File: config.mk
export PLATFORM = asap7
export DESIGN_NAME = gray_sync_decoder
export DESIGN_NICKNAME = d
export VERILOG_FILES = /design/src/rtl/gray_sync_decoder.sv
export SDC_FILE = /design/constraint.sdc
export NUM_CORES = 1
export LEC_CHECK = 0
export BUFFER_PORTS_ARGS = -buffer_cell BUFx3_ASAP7_75t_R
export CAP_MARGIN = 20
export CORE_UTILIZATION = 57
export CORNER = WC
export CTS_CLUSTER_DIAMETER = 10
export DETAILED_ROUTE_END_ITERATION = 16
export HOLD_SLACK_MARGIN = 5.0
export PLACE_DENSITY = 0.81
export SLEW_MARGIN = 20
export SYNTH_ARGS = -nofsm -noshare
export SYNTH_HDL_FRONTEND = slang
export SYNTH_SLANG_ARGS = --single-unit
File: constraint.sdc
# times in ps, capacitances in fF
create_clock -name CLK -period 630 [get_ports CLK]
set_input_delay 126 -clock CLK [delete_from_list [all_inputs] [get_ports CLK]]
set_output_delay 126 -clock CLK [all_outputs]
set_load 1 [all_outputs]
File: src/rtl/gray_sync_decoder.sv
// -----------------------------------------------------------------------------
// gray_sync_decoder
//
// Brings a Gray-coded count from a foreign clock domain into the CLK domain
// through a SYNC_STAGES-deep flop synchronizer, converts it to binary and
// checks that every accepted update is a single +/-1 step (modulo wrap).
// Illegal jumps are still accepted (the local count resyncs to them) but are
// flagged on STEP_ERR and counted in a saturating error counter.
//
// Ports:
//   CLK        in   rising-edge clock
//   RST_N      in   asynchronous active-low reset
//   GRAY_IN    in   Gray code from the foreign domain (asynchronous to CLK)
//   CLR_ERR    in   synchronous clear of ERR_CNT (wins over a same-cycle error)
//   BIN_OUT    out  last accepted value, binary
//   GRAY_SYNC  out  last accepted value, Gray
//   VALID      out  one-cycle pulse when BIN_OUT/GRAY_SYNC update
//   DIR        out  direction of last legal step (1 up, 0 down)
//   STEP_ERR   out  one-cycle pulse when an accepted update is not +/-1
//   ERR_CNT    out  saturating count of STEP_ERR events
//   PRIMED     out  high once the post-reset baseline has been captured
//
// All outputs are registered; there is no combinational path from GRAY_IN.
// -----------------------------------------------------------------------------
module gray_sync_decoder #(
   parameter int NUM_PIN     = 3,
   parameter int SYNC_STAGES = 2,
   parameter int ERR_W       = 8
) (
   input  logic               CLK,
   input  logic               RST_N,
   input  logic [NUM_PIN:0]   GRAY_IN,
   input  logic               CLR_ERR,
   output logic [NUM_PIN:0]   BIN_OUT,
   output logic [NUM_PIN:0]   GRAY_SYNC,
   output logic               VALID,
   output logic               DIR,
   output logic               STEP_ERR,
   output logic [ERR_W-1:0]   ERR_CNT,
   output logic               PRIMED
);

   localparam int                 FILL_W    = (SYNC_STAGES > 1) ? $clog2(SYNC_STAGES) : 1;
   localparam logic [FILL_W-1:0]  FILL_LAST = FILL_W'(SYNC_STAGES - 1);
   localparam logic [FILL_W-1:0]  FILL_ONE  = FILL_W'(1);
   localparam logic [NUM_PIN:0]   CNT_ONE   = (NUM_PIN + 1)'(1);
   localparam logic [ERR_W-1:0]   ERR_ONE   = ERR_W'(1);
   localparam logic [ERR_W-1:0]   ERR_MAX   = '1;

   typedef enum logic [1:0] {
      FILL  = 2'd0,
      PRIME = 2'd1,
      TRACK = 2'd2
   } state_e;

   state_e                 state_q;
   logic [FILL_W-1:0]      fill_q;
   logic [NUM_PIN:0]       sync_q [SYNC_STAGES];
   logic [NUM_PIN:0]       bin_q;
   logic [NUM_PIN:0]       gray_q;
   logic                   valid_q;
   logic                   dir_q;
   logic                   step_err_q;
   logic [ERR_W-1:0]       err_cnt_q;
   logic                   primed_q;

   logic [NUM_PIN:0]       s_gray;
   logic [NUM_PIN:0]       bin_d;
   logic                   changed;
   logic                   is_up;
   logic                   is_down;
   logic                   err_event;

   // B[MSB] = G[MSB]; each lower bit folds in the bit above it.
   function automatic logic [NUM_PIN:0] gray2bin(input logic [NUM_PIN:0] g);
      logic [NUM_PIN:0] b;
      b[NUM_PIN] = g[NUM_PIN];
      for (int i = NUM_PIN - 1; i >= 0; i--) begin
         b[i] = b[i+1] ^ g[i];
      end
      return b;
   endfunction

   // Step classification against the last accepted value. Arithmetic is in
   // NUM_PIN+1 bits, so all-ones -> 0 counts as up and 0 -> all-ones as down.
   // NOTE: every signal gets a value on every pass through this block, so no
   // latch is inferred.
   always_comb begin
      s_gray    = sync_q[SYNC_STAGES-1];
      bin_d     = gray2bin(s_gray);
      changed   = (s_gray != gray_q);
      is_up     = (bin_d == (bin_q + CNT_ONE));
      is_down   = (bin_d == (bin_q - CNT_ONE));
      err_event = (state_q == TRACK) && changed && !is_up && !is_down;
   end

   // NOTE: sequential state uses non-blocking assignments only, so every flop
   // samples the pre-edge value of the others (the synchronizer chain relies
   // on this to shift one stage per clock).
   always_ff @(posedge CLK or negedge RST_N) begin
      if (!RST_N) begin
         // NOTE: the synchronizer flops are reset too; a stale pre-reset
         // sample must never reach the baseline capture.
         for (int i = 0; i < SYNC_STAGES; i++) begin
            sync_q[i] <= '0;
         end
         state_q    <= FILL;
         fill_q     <= '0;
         bin_q      <= '0;
         gray_q     <= '0;
         valid_q    <= 1'b0;
         dir_q      <= 1'b0;
         step_err_q <= 1'b0;
         err_cnt_q  <= '0;
         primed_q   <= 1'b0;
      end else begin
         // Plain flop chain, no logic between stages.
         sync_q[0] <= GRAY_IN;
         for (int i = 1; i < SYNC_STAGES; i++) begin
            sync_q[i] <= sync_q[i-1];
         end

         valid_q    <= 1'b0;
         step_err_q <= 1'b0;

         if (CLR_ERR) begin
            err_cnt_q <= '0;
         end else if (err_event && (err_cnt_q != ERR_MAX)) begin
            err_cnt_q <= err_cnt_q + ERR_ONE;
         end

         unique case (state_q)
            // Wait until the last synchronizer stage holds a real sample.
            FILL: begin
               if (fill_q == FILL_LAST) begin
                  state_q <= PRIME;
               end else begin
                  fill_q <= fill_q + FILL_ONE;
               end
            end

            // Baseline capture; never checked for step legality.
            PRIME: begin
               gray_q   <= s_gray;
               bin_q    <= bin_d;
               valid_q  <= 1'b1;
               primed_q <= 1'b1;
               state_q  <= TRACK;
            end

            // Every change is accepted; only the flags differ.
            TRACK: begin
               if (changed) begin
                  gray_q  <= s_gray;
                  bin_q   <= bin_d;
                  valid_q <= 1'b1;
                  if (is_up) begin
                     dir_q <= 1'b1;
                  end else if (is_down) begin
                     dir_q <= 1'b0;
                  end else begin
                     step_err_q <= 1'b1;
                  end
               end
            end

            default: state_q <= FILL;
         endcase
      end
   end

   assign BIN_OUT   = bin_q;
   assign GRAY_SYNC = gray_q;
   assign VALID     = valid_q;
   assign DIR       = dir_q;
   assign STEP_ERR  = step_err_q;
   assign ERR_CNT   = err_cnt_q;
   assign PRIMED    = primed_q;

endmodule

== After elaboration in Yosys (flattened, before gate mapping) ==
Cells that the tools add are included.
Cells by class
  muxes and demuxes: 17
  equality and inequality tests: 8
  bitwise operators: 4
  reduce and logical (&&, ||, !) cells: 13
  add/subtract/negate cells: 4
Operators with widths (count)
  2-to-1 mux 8 bit: 2
  one-hot mux 4 bit (2 select lines): 2
  adder 8 x 1 -> 8 bit (second input constant): 1
  equality test 4 bit: 2
  2-to-1 mux 1 bit: 8
  2-to-1 mux 4 bit: 2
  != test 8 bit (second input constant): 1
  one-hot mux 2 bit (3 select lines): 1
  nonzero test 2 bit: 3
  adder 4 x 1 -> 4 bit (second input constant): 1
  logical AND 1 bit: 4
  != test 2 bit (second input constant): 2
  != test 4 bit: 1
  AND reduction 2 bit: 2
  subtractor 4 x 1 -> 4 bit (second input constant): 1
  AND reduction 3 bit: 1
  XOR 1 bit: 3
  equality test 2 x 1 -> 1 bit (second input constant): 1
  equality test 2 bit (second input constant): 1
  zero test 1 bit: 2
  zero test 2 bit: 1
  2-to-1 mux 2 bit: 1
  one-hot mux 1 bit (2 select lines): 1
  adder 1 bit (second input constant): 1
  inverter 1 bit: 1
Word-level totals
  bits of input ports: 7
  register bits: 31

== Logic depth before layout (Yosys ltp) ==
Gate-level depths: netlist of run 1.
  depth in word-level cells: 10
  gate-level depth with buffers: 11

== Worst setup path after synthesis of run 1 ==
OpenSTA, ideal clock, no wires.
  kind: register to register
  from: register sync_q, in the netlist s_gray[3]
  to: register err_cnt_q[6] (netlist: ERR_CNT[6])
  arrival: 487.4 ps
  setup slack: 110.1 ps
  data required time: 597.5 ps
  stages on the path, launching flop included: 10
  path buffers: 2
  path through: DFFASRHQNx1 > BUFx6f > XOR2x2 > AND3x1 > OR4x1 > OA211x2 > NOR2x1 > AND3x1 > OA211x2 > BUFx6f
On the way
  word-level cells in the longest chain between the ends: 9
  elaborated cells between the ends (all ways): 13
  classes of those cells: 3 x eq/ne; 3 x bitwise; 7 x reduce/logical
RTL lines
  from (decl): line 58  | logic [NUM_PIN:0] sync_q [SYNC_STAGES];
  from (signal, indexed assignment): line 120  | sync_q[i] <= sync_q[i-1];
  XOR 1 bit (3 in series): line 79  | b[i] = b[i+1] ^ g[i];
  equality test 4 bit: line 92  | is_up = (bin_d == (bin_q + CNT_ONE));
  zero test 1 bit: line 94  | err_event = (state_q == TRACK) && changed && !is_up && !is_down;
  logical AND 1 bit: line 94
  logical AND 1 bit *: line 94
  logical AND 1 bit *: line 128  | end else if (err_event && (err_cnt_q != ERR_MAX)) begin
  nonzero test 2 bit (no source line) *
  to (signal assigned): line 129  | err_cnt_q <= err_cnt_q + ERR_ONE;
  to (decl): line 64  | logic [ERR_W-1:0] err_cnt_q;
Mark *: on every way between the ends. The rest lies on a longest branch, timed or not.
A chain may end at the register's enable or synchronous reset.

== Final worst setup path of run 1 ==
  from: register sync_q, in the netlist s_gray[2]
  to: register err_cnt_q[7] (netlist: ERR_CNT[7])
The elaborated chain is that of the path after synthesis.

==> run metrics, run 1 <==
run status finished, final reports clean; initial cell density of the core 59.02%; Yosys warning total 1; vias in the first global route ~1500; Register-to-Register Path Depth 7; RSZ-0062 raised after global routing no; largest net degree at the start of global routing 31; drt first pass iters 3; share of cells above drive strength 1 around a third; first-pass GRT wire length approximately 660 um; CP required 680 ps; Mapped Area 25.19 um^2; synth-to-layout area growth 18.23%; Maximum Capacitance Violations 0; Final ANT Viol Nets 0; CTS sink cnt 30; final setup vio count 0; count leader, synth INVx1; crit path from s_gray[2]$_DFF_PN0_; Root Buffer BUFx2; hpwl dp 312.6 um; synthesized area per cell 0.1440 um^2; Die ar. between 70 and 80 um^2; Crit. End Element flip-flop; deepest clock path buffer count 2; Cell Pwr Density about 3700 nW/um^2; row count 24; # IOs 27; Placement Setup Slack 70.31 ps; GRT Total Usage 6.896%; Hold WS a little under 40 ps; WL M4 46 um; crit-path max FO 11; post-layout min period 572.9 ps; antenna cells 0; Vias 1686; DRT Wirelength 404 um; GPL Wtd Cong 0.5107; total setup buffers inserted after CTS 0; ys async rst share 100.0%; arrival time at the worst endpoint 623 ps; Worst-Skew Late Latency 77 ps; Overflow after GRT 0; H-tree depth 2; f_max 1746 MHz; Slew HR 54.74%; Slew Limit Fails 0; largest family of logic cells by synthesized area simple AND/OR/NAND/NOR gates; Primary FF master, synth DFFASRHQNx1; synth cell count leaders 31 x INVx1, 30 x DFFASRHQNx1, 12 x AND3x1, 12 x AND4x1, 11 x OA21x2; peak supply drop 0.7640 mV; placeable core area 42.69 um^2; switch share 36.60%; crit path to ERR_CNT[7]$_DFFE_PN0P_; static leakage 285.6 nW; Crit Path Category reg -> reg; flop-to-flop setup slack 57 ps; Buffers on Ports 26; fin worst setup slack 57.12 ps; Post-CTS Hold Buffers 0; simple-gate share of the synthesized area 24.02%; reg-to-reg endpoint ERR_CNT[7]$_DFFE_PN0P_; Switch Pwr just over 40 uW; 1st-iter DRT viols 53; Final #Nets 236; Synth top area share 45.14%; Post-Syn Instances 175; clock share of power 22.3%; sequential power share 41.6%; CTS resizes 0; Seq/Total Area, Yosys between 40% and 50%; Worst Hold Class in -> reg; Compound-Gate Fraction of Synth Area 12.50%; vias per cell 6.065; Die Wd 8.648 um; Final Hold Fails 0; Gate power share 36.1%; DRC 0; final setup skew 7.069 ps; post-layout util 69.77%; Die Y just under 9 um; clock buffer count from CTS 5; largest cells by area after synthesis DFFASRHQNx1 45%, INVx1 5.4%, AND4x1 4.9%; Post-Route Setup TNS 0 ps; fraction of the mapped netlist area in adder cells 0%; Worst-Margin Slew 144.8 ps; xor-xnor portion of the synthesized cell area 7.697%; WL/cell 1.453 um; Yosys cell types 31; CTS tree done; Critical R2R Launch s_gray[2]$_DFF_PN0_; Setup crit start kind flip-flop; synthesized flop and latch total 30; wire length on M2 140 um; cell taking the most area after synthesis DFFASRHQNx1; crit share post-route 90.93%; internal power 69.75 uW; Reg clk slew, reported paths 49 ps; M3 routed WL 200 um
-- sequential cells by signal, summed over array words and instances (netlist names), 2 cells and up --
signal / count
ERR_CNT: 8
BIN_OUT: 4
s_gray: 4
sync_q: 4
GRAY_SYNC: 3
state_q: 2
-- cell type report --
type / count / area (um^2)
inverters: 34 / 1.531
multi-input cells: 100 / 11.14
repair buffers: 28 / 2.420
clock buffers: 5 / 0.3645
tie cells: 30 / 1.312
flip-flops and latches: 30 / 11.37
fillers: 218 / 12.90
clock inverters: 3 / 0.2479
well taps: 48 / 1.400
-- layout by cell type, fill, tap and decap left out --
master / instances
OR4x1: 7
NOR2x1: 7
NAND2x1: 8
AND4x1: 12
AND2x2: 5
OR5x1: 1
BUFx3: 26
OA21x2: 11
AND3x1: 12
XNOR2x1: 1
OR2x6: 1
AO21x2: 1
OAI21x1: 1
XNOR2x2: 4
OA211x2: 3
BUFx2: 7
OR3x1: 4
NOR3x1: 1
AO31x2: 2
DFFASRHQNx1: 30
INVx1: 31
INVx3: 1
NAND3x1: 1
AND5x1: 3
INVx4: 2
XOR2x2: 7
AO21x1: 5
AOI21x1: 1
INVx2: 3
TIEHIx1: 30
OA31x2: 2
-- cells by family (layout without fill, tap and decap cells) --
logic type | count (synthesis) | after routing
AOI/OAI and AO/OA | 26 | 26
xor gates and xnor gates | 12 | 12
DFF | 30 | 30
and+or+nand+nor | 62 | 62
other | 1 | 30
buffers and inverters | 44 | 70
-- critical path, cell delays in order (launching register included) --
cell         delay [ps]
DFFASRHQNx1         149
XNOR2x2              92
OR3x1                53
AND5x1               39
OA211x2              59
NOR2x1               58
AND4x1               61
OA21x2               33
-- power by group through the flow --
stage	sequential, mW	clock [mW]	combinational [mW]
3_5_place_dp	0.0470	0	0.0399
3_3_place_gp	0.0470	0	0.0398
6_report	0.0460	0.0246	0.0399
4_1_cts	0.0460	0.0249	0.0400
5_1_grt	0.0464	0.0262	0.0418
2_1_floorplan	0.0436	0	0.0351
-- worst min-delay path by stage --
stage,start,to,slack [ps],cells after the start
global placement,sync_q[6]$_DFF_PN0_,s_gray[2]$_DFF_PN0_,68,1
floorplan,sync_q[4]$_DFF_PN0_,s_gray[0]$_DFF_PN0_,67,1
global route,GRAY_IN[2],sync_q[6]$_DFF_PN0_,30,1
CTS,GRAY_IN[0],sync_q[4]$_DFF_PN0_,36,1
detailed placement,sync_q[4]$_DFF_PN0_,s_gray[0]$_DFF_PN0_,70,1
finish,GRAY_IN[0],sync_q[4]$_DFF_PN0_,39,1
-- through the flow --
step                power, mW  cell area (um^2)  std cells
global placement      0.08680             29.17        270
detailed placement    0.08698             29.17        270
finish                 0.1105             29.79        278
floorplan             0.07875             26.46        204
CTS                    0.1109             29.79        278
global route           0.1144             29.79        278
-- routing by layer --
metal	global-route usage, %	share of wire (%)	vias to the layer above
M1	-	-	657
M2	15.43	35	896
M3	12.71	50	111
M4	2.994	11	22
M5	2.851	4.0	0
M6	0	0	0
M7	0	0	-
Note: power is estimated with default switching activity, not from simulation.
==> inputs of run 2 (changes only) <==
--- a/config.mk
+++ b/config.mk
@@ -7,12 +7,12 @@
 export LEC_CHECK = 0
 export BUFFER_PORTS_ARGS = -buffer_cell BUFx3_ASAP7_75t_R
 export CAP_MARGIN = 20
-export CORE_UTILIZATION = 57
+export CORE_UTILIZATION = 60
 export CORNER = WC
 export CTS_CLUSTER_DIAMETER = 10
 export DETAILED_ROUTE_END_ITERATION = 16
 export HOLD_SLACK_MARGIN = 5.0
-export PLACE_DENSITY = 0.81
+export PLACE_DENSITY = 0.84
 export SLEW_MARGIN = 20
 export SYNTH_ARGS = -nofsm -noshare
 export SYNTH_HDL_FRONTEND = slang
==> constraint.sdc (replaced) <==
# times in ps, capacitances in fF
create_clock -name CLK -period 710 [get_ports CLK]
set_input_delay 142 -clock CLK [delete_from_list [all_inputs] [get_ports CLK]]
set_output_delay 142 -clock CLK [all_outputs]
set_load 1 [all_outputs]
==> run 2 against run 1 <==
Effect of this change:
- core utilization is 4.9 points higher
- largest power group unchanged
- global-route usage is 1.2 points higher
- combinational power is 11% lower
- critical path type unchanged
- sequential cell count stayed put
==> run metrics, run 2 (synthesis results as in run 1) <==
CP required 755 ps; Filler Cell Count 195; Reg clk slew, reported paths ~43 ps; initial cell density of the core 63.13%; arrival time at the worst endpoint roughly 630 ps; Crit. End Element flip-flop; Final Hold Fails 0; Slew Limit Fails 0; clock buffer count from CTS 5; placeable core area 39.91 um^2; CTS resizes 0; Maximum Capacitance Violations 0; CTS tree done; final setup skew 6.650 ps; Crit Path Category reg -> reg; 1st-iter DRT viols 26; synth-to-layout area growth 18.23%; WL/cell 1.547 um; Worst-Skew Late Latency 74 ps; drt first pass iters 3; Hold WS slightly above 60 ps; Die Wd between 8 and 9 um; vias per cell 6.230; Vias 1707; Worst Path Buf+Inv 0; flop-to-flop setup slack 124 ps; Setup crit start kind flip-flop; run status finished, final reports clean; Worst Hold Class reg -> reg; row count 23; wire length on M2 143 um; critical-path cell list XNOR2x2, OR3x1, AND5x1, OA211x2, NOR2x1, AND3x1, OA211x2; peak supply drop about 1.5 mV; Post-CTS Hold Buffers 0; commonest non-fill, non-tap cell in the layout INVx1; Die Y approximately 8.5 um; Worst-Margin Slew about 160 ps; DRT Wirelength between 400 and 500 um; CTS sink cnt 30; Cell Pwr Density 3493 nW/um^2; Overflow after GRT 0; WL M4 39 um; total setup buffers inserted after CTS 0; Die ar. 71.91 um^2; hpwl dp 324 um; deepest clock path buffer count 2; Critical-path top delay cell DFFASRHQNx1; most frequent cells in the layout 31 x INVx1, 30 x DFFASRHQNx1, 30 x TIEHIx1, 26 x BUFx3; DRC 0; # IOs 27; M3 routed WL approximately 220 um; largest net degree at the start of global routing 31; Root Buffer BUFx2; crit-path max FO 11; CP delay by family, top simple AND/OR/NAND/NOR gates; Post-Route Setup TNS 0 ps; final setup vio count 0; crit share post-route between 80 and 90%; GPL Wtd Cong 0.5349; first-pass GRT wire length 720 um; share of cells above drive strength 1 32.02%; Buffers on Ports 26; H-tree depth 2; Final #Nets 234; antenna cells 0; Critical Path Max Stage Delay 158 ps; Worst path most repeated cell OA211x2; GRT Total Usage 8.089%; Final ANT Viol Nets 0; post-layout min period 586.5 ps; Slew HR approximately half; f_max 1705 MHz; static leakage 288.3 nW; max reg flops 8; vias in the first global route roughly 1600; RSZ-0062 raised after global routing no
-- run 2: path summary, 6_finish.rpt --
path / from / end / cells after the start
setup / recovery: s_gray[3]$_DFF_PN0_ / ERR_CNT[6]$_DFFE_PN0P_ / 7
hold / removal: sync_q[6]$_DFF_PN0_ / s_gray[2]$_DFF_PN0_ / 1
setup reg to reg: s_gray[3]$_DFF_PN0_ / ERR_CNT[6]$_DFFE_PN0P_ / 7
hold reg to reg: sync_q[6]$_DFF_PN0_ / s_gray[2]$_DFF_PN0_ / 1
max in group asynchronous: RST_N / sync_q[7]$_DFF_PN0_ / 1
min in group asynchronous: RST_N / PRIMED$_DFFE_PN0P_ / 1
-- run 2: through the flow --
step / instances / setup WS [ps] / instance area [um^2] / total power [mW] / util (%)
3_3_place_gp: 266 / 150.6 / 28.97 / 0.07652 / 72.60
5_1_grt: 274 / 114.0 / 29.79 / 0.1075 / 74.64
6_report: 274 / 123.5 / 29.79 / 0.1041 / 74.64
2_1_floorplan: 204 / 190.1 / 26.46 / 0.06991 / -
4_1_cts: 274 / 129.2 / 29.79 / 0.1044 / 74.64
3_5_place_dp: 266 / 136.5 / 28.97 / 0.07731 / 72.60
-- run 2: per-layer routing --
metal / vias to the layer above / part of all wire (%) / track usage (%)
M4: 24 / 9.2 / 3.335
M2: 934 / 34 / 16.45
M5: 0 / 4.2 / 3.125
M7: - / 0 / 0
M6: 0 / 0 / 0
M3: 96 / 53 / 16.76
M1: 653 / - / -
-- run 2: worst register-to-register path, delay by kind of cell, from the launching register on --
family           cells  stage delay, ps
AND/OR/NAND/NOR      4             207
flip-flops           1             158
AO/OA/AOI/OAI        2              98
XOR/XNOR             1              95
-- run 2: layout make-up --
type / instances / area, um^2 / area share (%)
Clock buffer: 8 / 0.8165 / 2.741
Inverter: 34 / 1.531 / 5.140
Multi-Input combinational cell: 100 / 11.14 / 37.40
Sequential cell: 30 / 11.37 / 38.18
Tap cell: 46 / 1.341 / 4.503
Tie cell: 30 / 1.312 / 4.405
Timing Repair Buffer: 26 / 2.274 / 7.636
-- run 2: power breakdown --
| part | internal [mW] | leakage, nW | switching (mW) |
|---|---|---|---|
| Clock | 0.0149 | 13.2 | 0.0125 |
| Sequential | 0.0355 | 72.0 | 0.00555 |
| Combinational | 0.0191 | 203 | 0.0162 |
| Total | 0.0695 | 288 | 0.0343 |
==> inputs of run 3 (changes only) <==
--- a/config.mk
+++ b/config.mk
@@ -7,12 +7,12 @@
 export LEC_CHECK = 0
 export BUFFER_PORTS_ARGS = -buffer_cell BUFx3_ASAP7_75t_R
 export CAP_MARGIN = 20
-export CORE_UTILIZATION = 60
+export CORE_UTILIZATION = 57
 export CORNER = WC
 export CTS_CLUSTER_DIAMETER = 10
 export DETAILED_ROUTE_END_ITERATION = 16
 export HOLD_SLACK_MARGIN = 5.0
-export PLACE_DENSITY = 0.84
+export PLACE_DENSITY = 0.81
 export SLEW_MARGIN = 20
 export SYNTH_ARGS = -nofsm -noshare
 export SYNTH_HDL_FRONTEND = slang
==> constraint.sdc (replaced) <==
# times in ps, capacitances in fF
create_clock -name CLK -period 580 [get_ports CLK]
set_input_delay 116 -clock CLK [delete_from_list [all_inputs] [get_ports CLK]]
set_output_delay 116 -clock CLK [all_outputs]
set_load 1 [all_outputs]
==> run 3 against run 2 <==
Effect of this change:
- first-iteration DRC count rose by 15%
- clock skew is 0.24 ps higher
- sequential share of layout area down 0.48 points
- core utilization decreased by 4.0 points
- worst hold slack got worse by 28 ps
- highest routed layer unchanged
==> run metrics, run 3 (synthesis results as in run 1) <==
RSZ-0062 raised after global routing no; static leakage between 200 and 300 nW; fin worst setup slack around 40 ps; first-pass GRT wire length roughly 640 um; GRT Total Usage 6.698%; Die Wd 8.648 um; critical-path cell list BUFx2, INVx1, AND3x1, OR4x1, OA211x2, NOR2x1, AND4x1, OA21x2; placeable core area 42.69 um^2; Post-CTS Hold Buffers 0; Root Buffer BUFx2; Worst Hold Class in -> reg; crit share post-route approximately 93%; row count 24; clock buffer count from CTS 5; WL M4 33 um; WL/cell 1.359 um; Overflow after GRT 0; CP required 627 ps; Placement Setup Slack 49.24 ps; run status finished, final reports clean; Final ANT Viol Nets 0; largest net degree at the start of global routing 31; total setup buffers inserted after CTS 0; initial cell density of the core 59.02%; DRT Wirelength 382 um; CTS tree done; CP delay by family, top simple AND/OR/NAND/NOR gates; max reg flops 8; Vias ~1700; Setup crit start kind flip-flop; share of cells above drive strength 1 between 30% and 40%; Hold WS 32.58 ps; peak supply drop 1.166 mV; Critical Path Max Stage Delay 100 ps; deepest clock path buffer count 2; DRC 0; Filler Cell Count between 200 and 250; most frequent cells in the layout 31 x INVx1, 30 x DFFASRHQNx1, 30 x TIEHIx1, 27 x BUFx3; arrival time at the worst endpoint 586 ps; Buffers on Ports 26; Crit. End Element flip-flop; flip-flop and latch area between 10 and 15 um^2; H-tree depth 2; f_max 1853 MHz; Cell Pwr Density 4095 nW/um^2; Post-Route Setup TNS 0 ps; antenna cells 0; CTS sink cnt 30; synth-to-layout area growth 19.73%; hpwl dp 297.5 um; Worst-Margin Slew 134.5 ps; power after layout 123.5 uW; wire length on M2 142 um; final setup vio count 0; CTS resizes 0; 1st-iter DRT viols 30; Slew Limit Fails 0; vias in the first global route 1541; Final #Nets 239; GPL Wtd Cong 0.5165; Crit Path Category reg -> reg; Reg clk slew, reported paths 46 ps; post-layout min period about 540 ps; final setup skew 6.894 ps; area of the multi-input gates ~11 um^2; vias per cell 5.915; crit-path max FO 10; Maximum Capacitance Violations 0; Final Hold Fails 0; Slew HR 57.98%; Critical-path top delay cell DFFASRHQNx1; Worst-Skew Late Latency between 70 and 80 ps; drt first pass iters 2; commonest non-fill, non-tap cell in the layout INVx1; Worst Path Buf+Inv 2; M3 routed WL 187 um; Die Y 8.648 um; # IOs 27; Die ar. 74.79 um^2
## run 3: final cells by class
class	count	area share (%)
Clock buffer	6	1.788
Clock inverter	2	0.4833
Inverter	34	5.075
Multi-Input combinational cell	100	36.93
Sequential cell	30	37.70
Tap cell	48	4.640
Tie cell	30	4.350
Timing Repair Buffer	31	9.038
## run 3: worst paths after layout
check / slack, ps / to / cells past startpoint / from
setup / recovery: 40 / ERR_CNT[7]$_DFFE_PN0P_ / 8 / s_gray[2]$_DFF_PN0_
hold / removal: 33 / sync_q[4]$_DFF_PN0_ / 1 / GRAY_IN[0]
setup reg to reg: 40 / ERR_CNT[7]$_DFFE_PN0P_ / 8 / s_gray[2]$_DFF_PN0_
hold reg to reg: 61 / s_gray[2]$_DFF_PN0_ / 1 / sync_q[6]$_DFF_PN0_
max in group asynchronous: 490 / ERR_CNT[5]$_DFFE_PN0P_ / 1 / RST_N
min in group asynchronous: 48 / VALID$_DFF_PN0_ / 1 / RST_N
## run 3: per-stage QoR
step	cells	instance area, um^2	utilization, %
4_1_cts	281	30.17	70.66
5_1_grt	281	30.17	70.66
2_1_floorplan	204	26.46	-
3_5_place_dp	273	29.48	69.06
6_report	281	30.17	70.66
3_3_place_gp	273	29.48	69.06
## run 3: worst reg2reg max path: cells and delay by family, from the launching register on
family                 cells  stage delay (ps)
AOI/OAI and AO/OA          2              102
buffers and inverters      2              100
and+or+nand+nor            4              211
DFF                        1              100
## run 3: metal layers
metal	global-route usage (%)	part of all wire, %	vias to the layer above
M5	3.307	4.7	0
M7	0	0	-
M3	12.58	49	77
M2	14.42	37	902
M6	0	0	0
M4	2.722	8.6	21
M1	-	-	662
## run 3: power by group
part	internal (mW)	switching (mW)	total [mW]
combinational	0.0246	0.0220	0.0467
clock	0.0125	0.0164	0.0290
sequential	0.0434	0.00428	0.0478
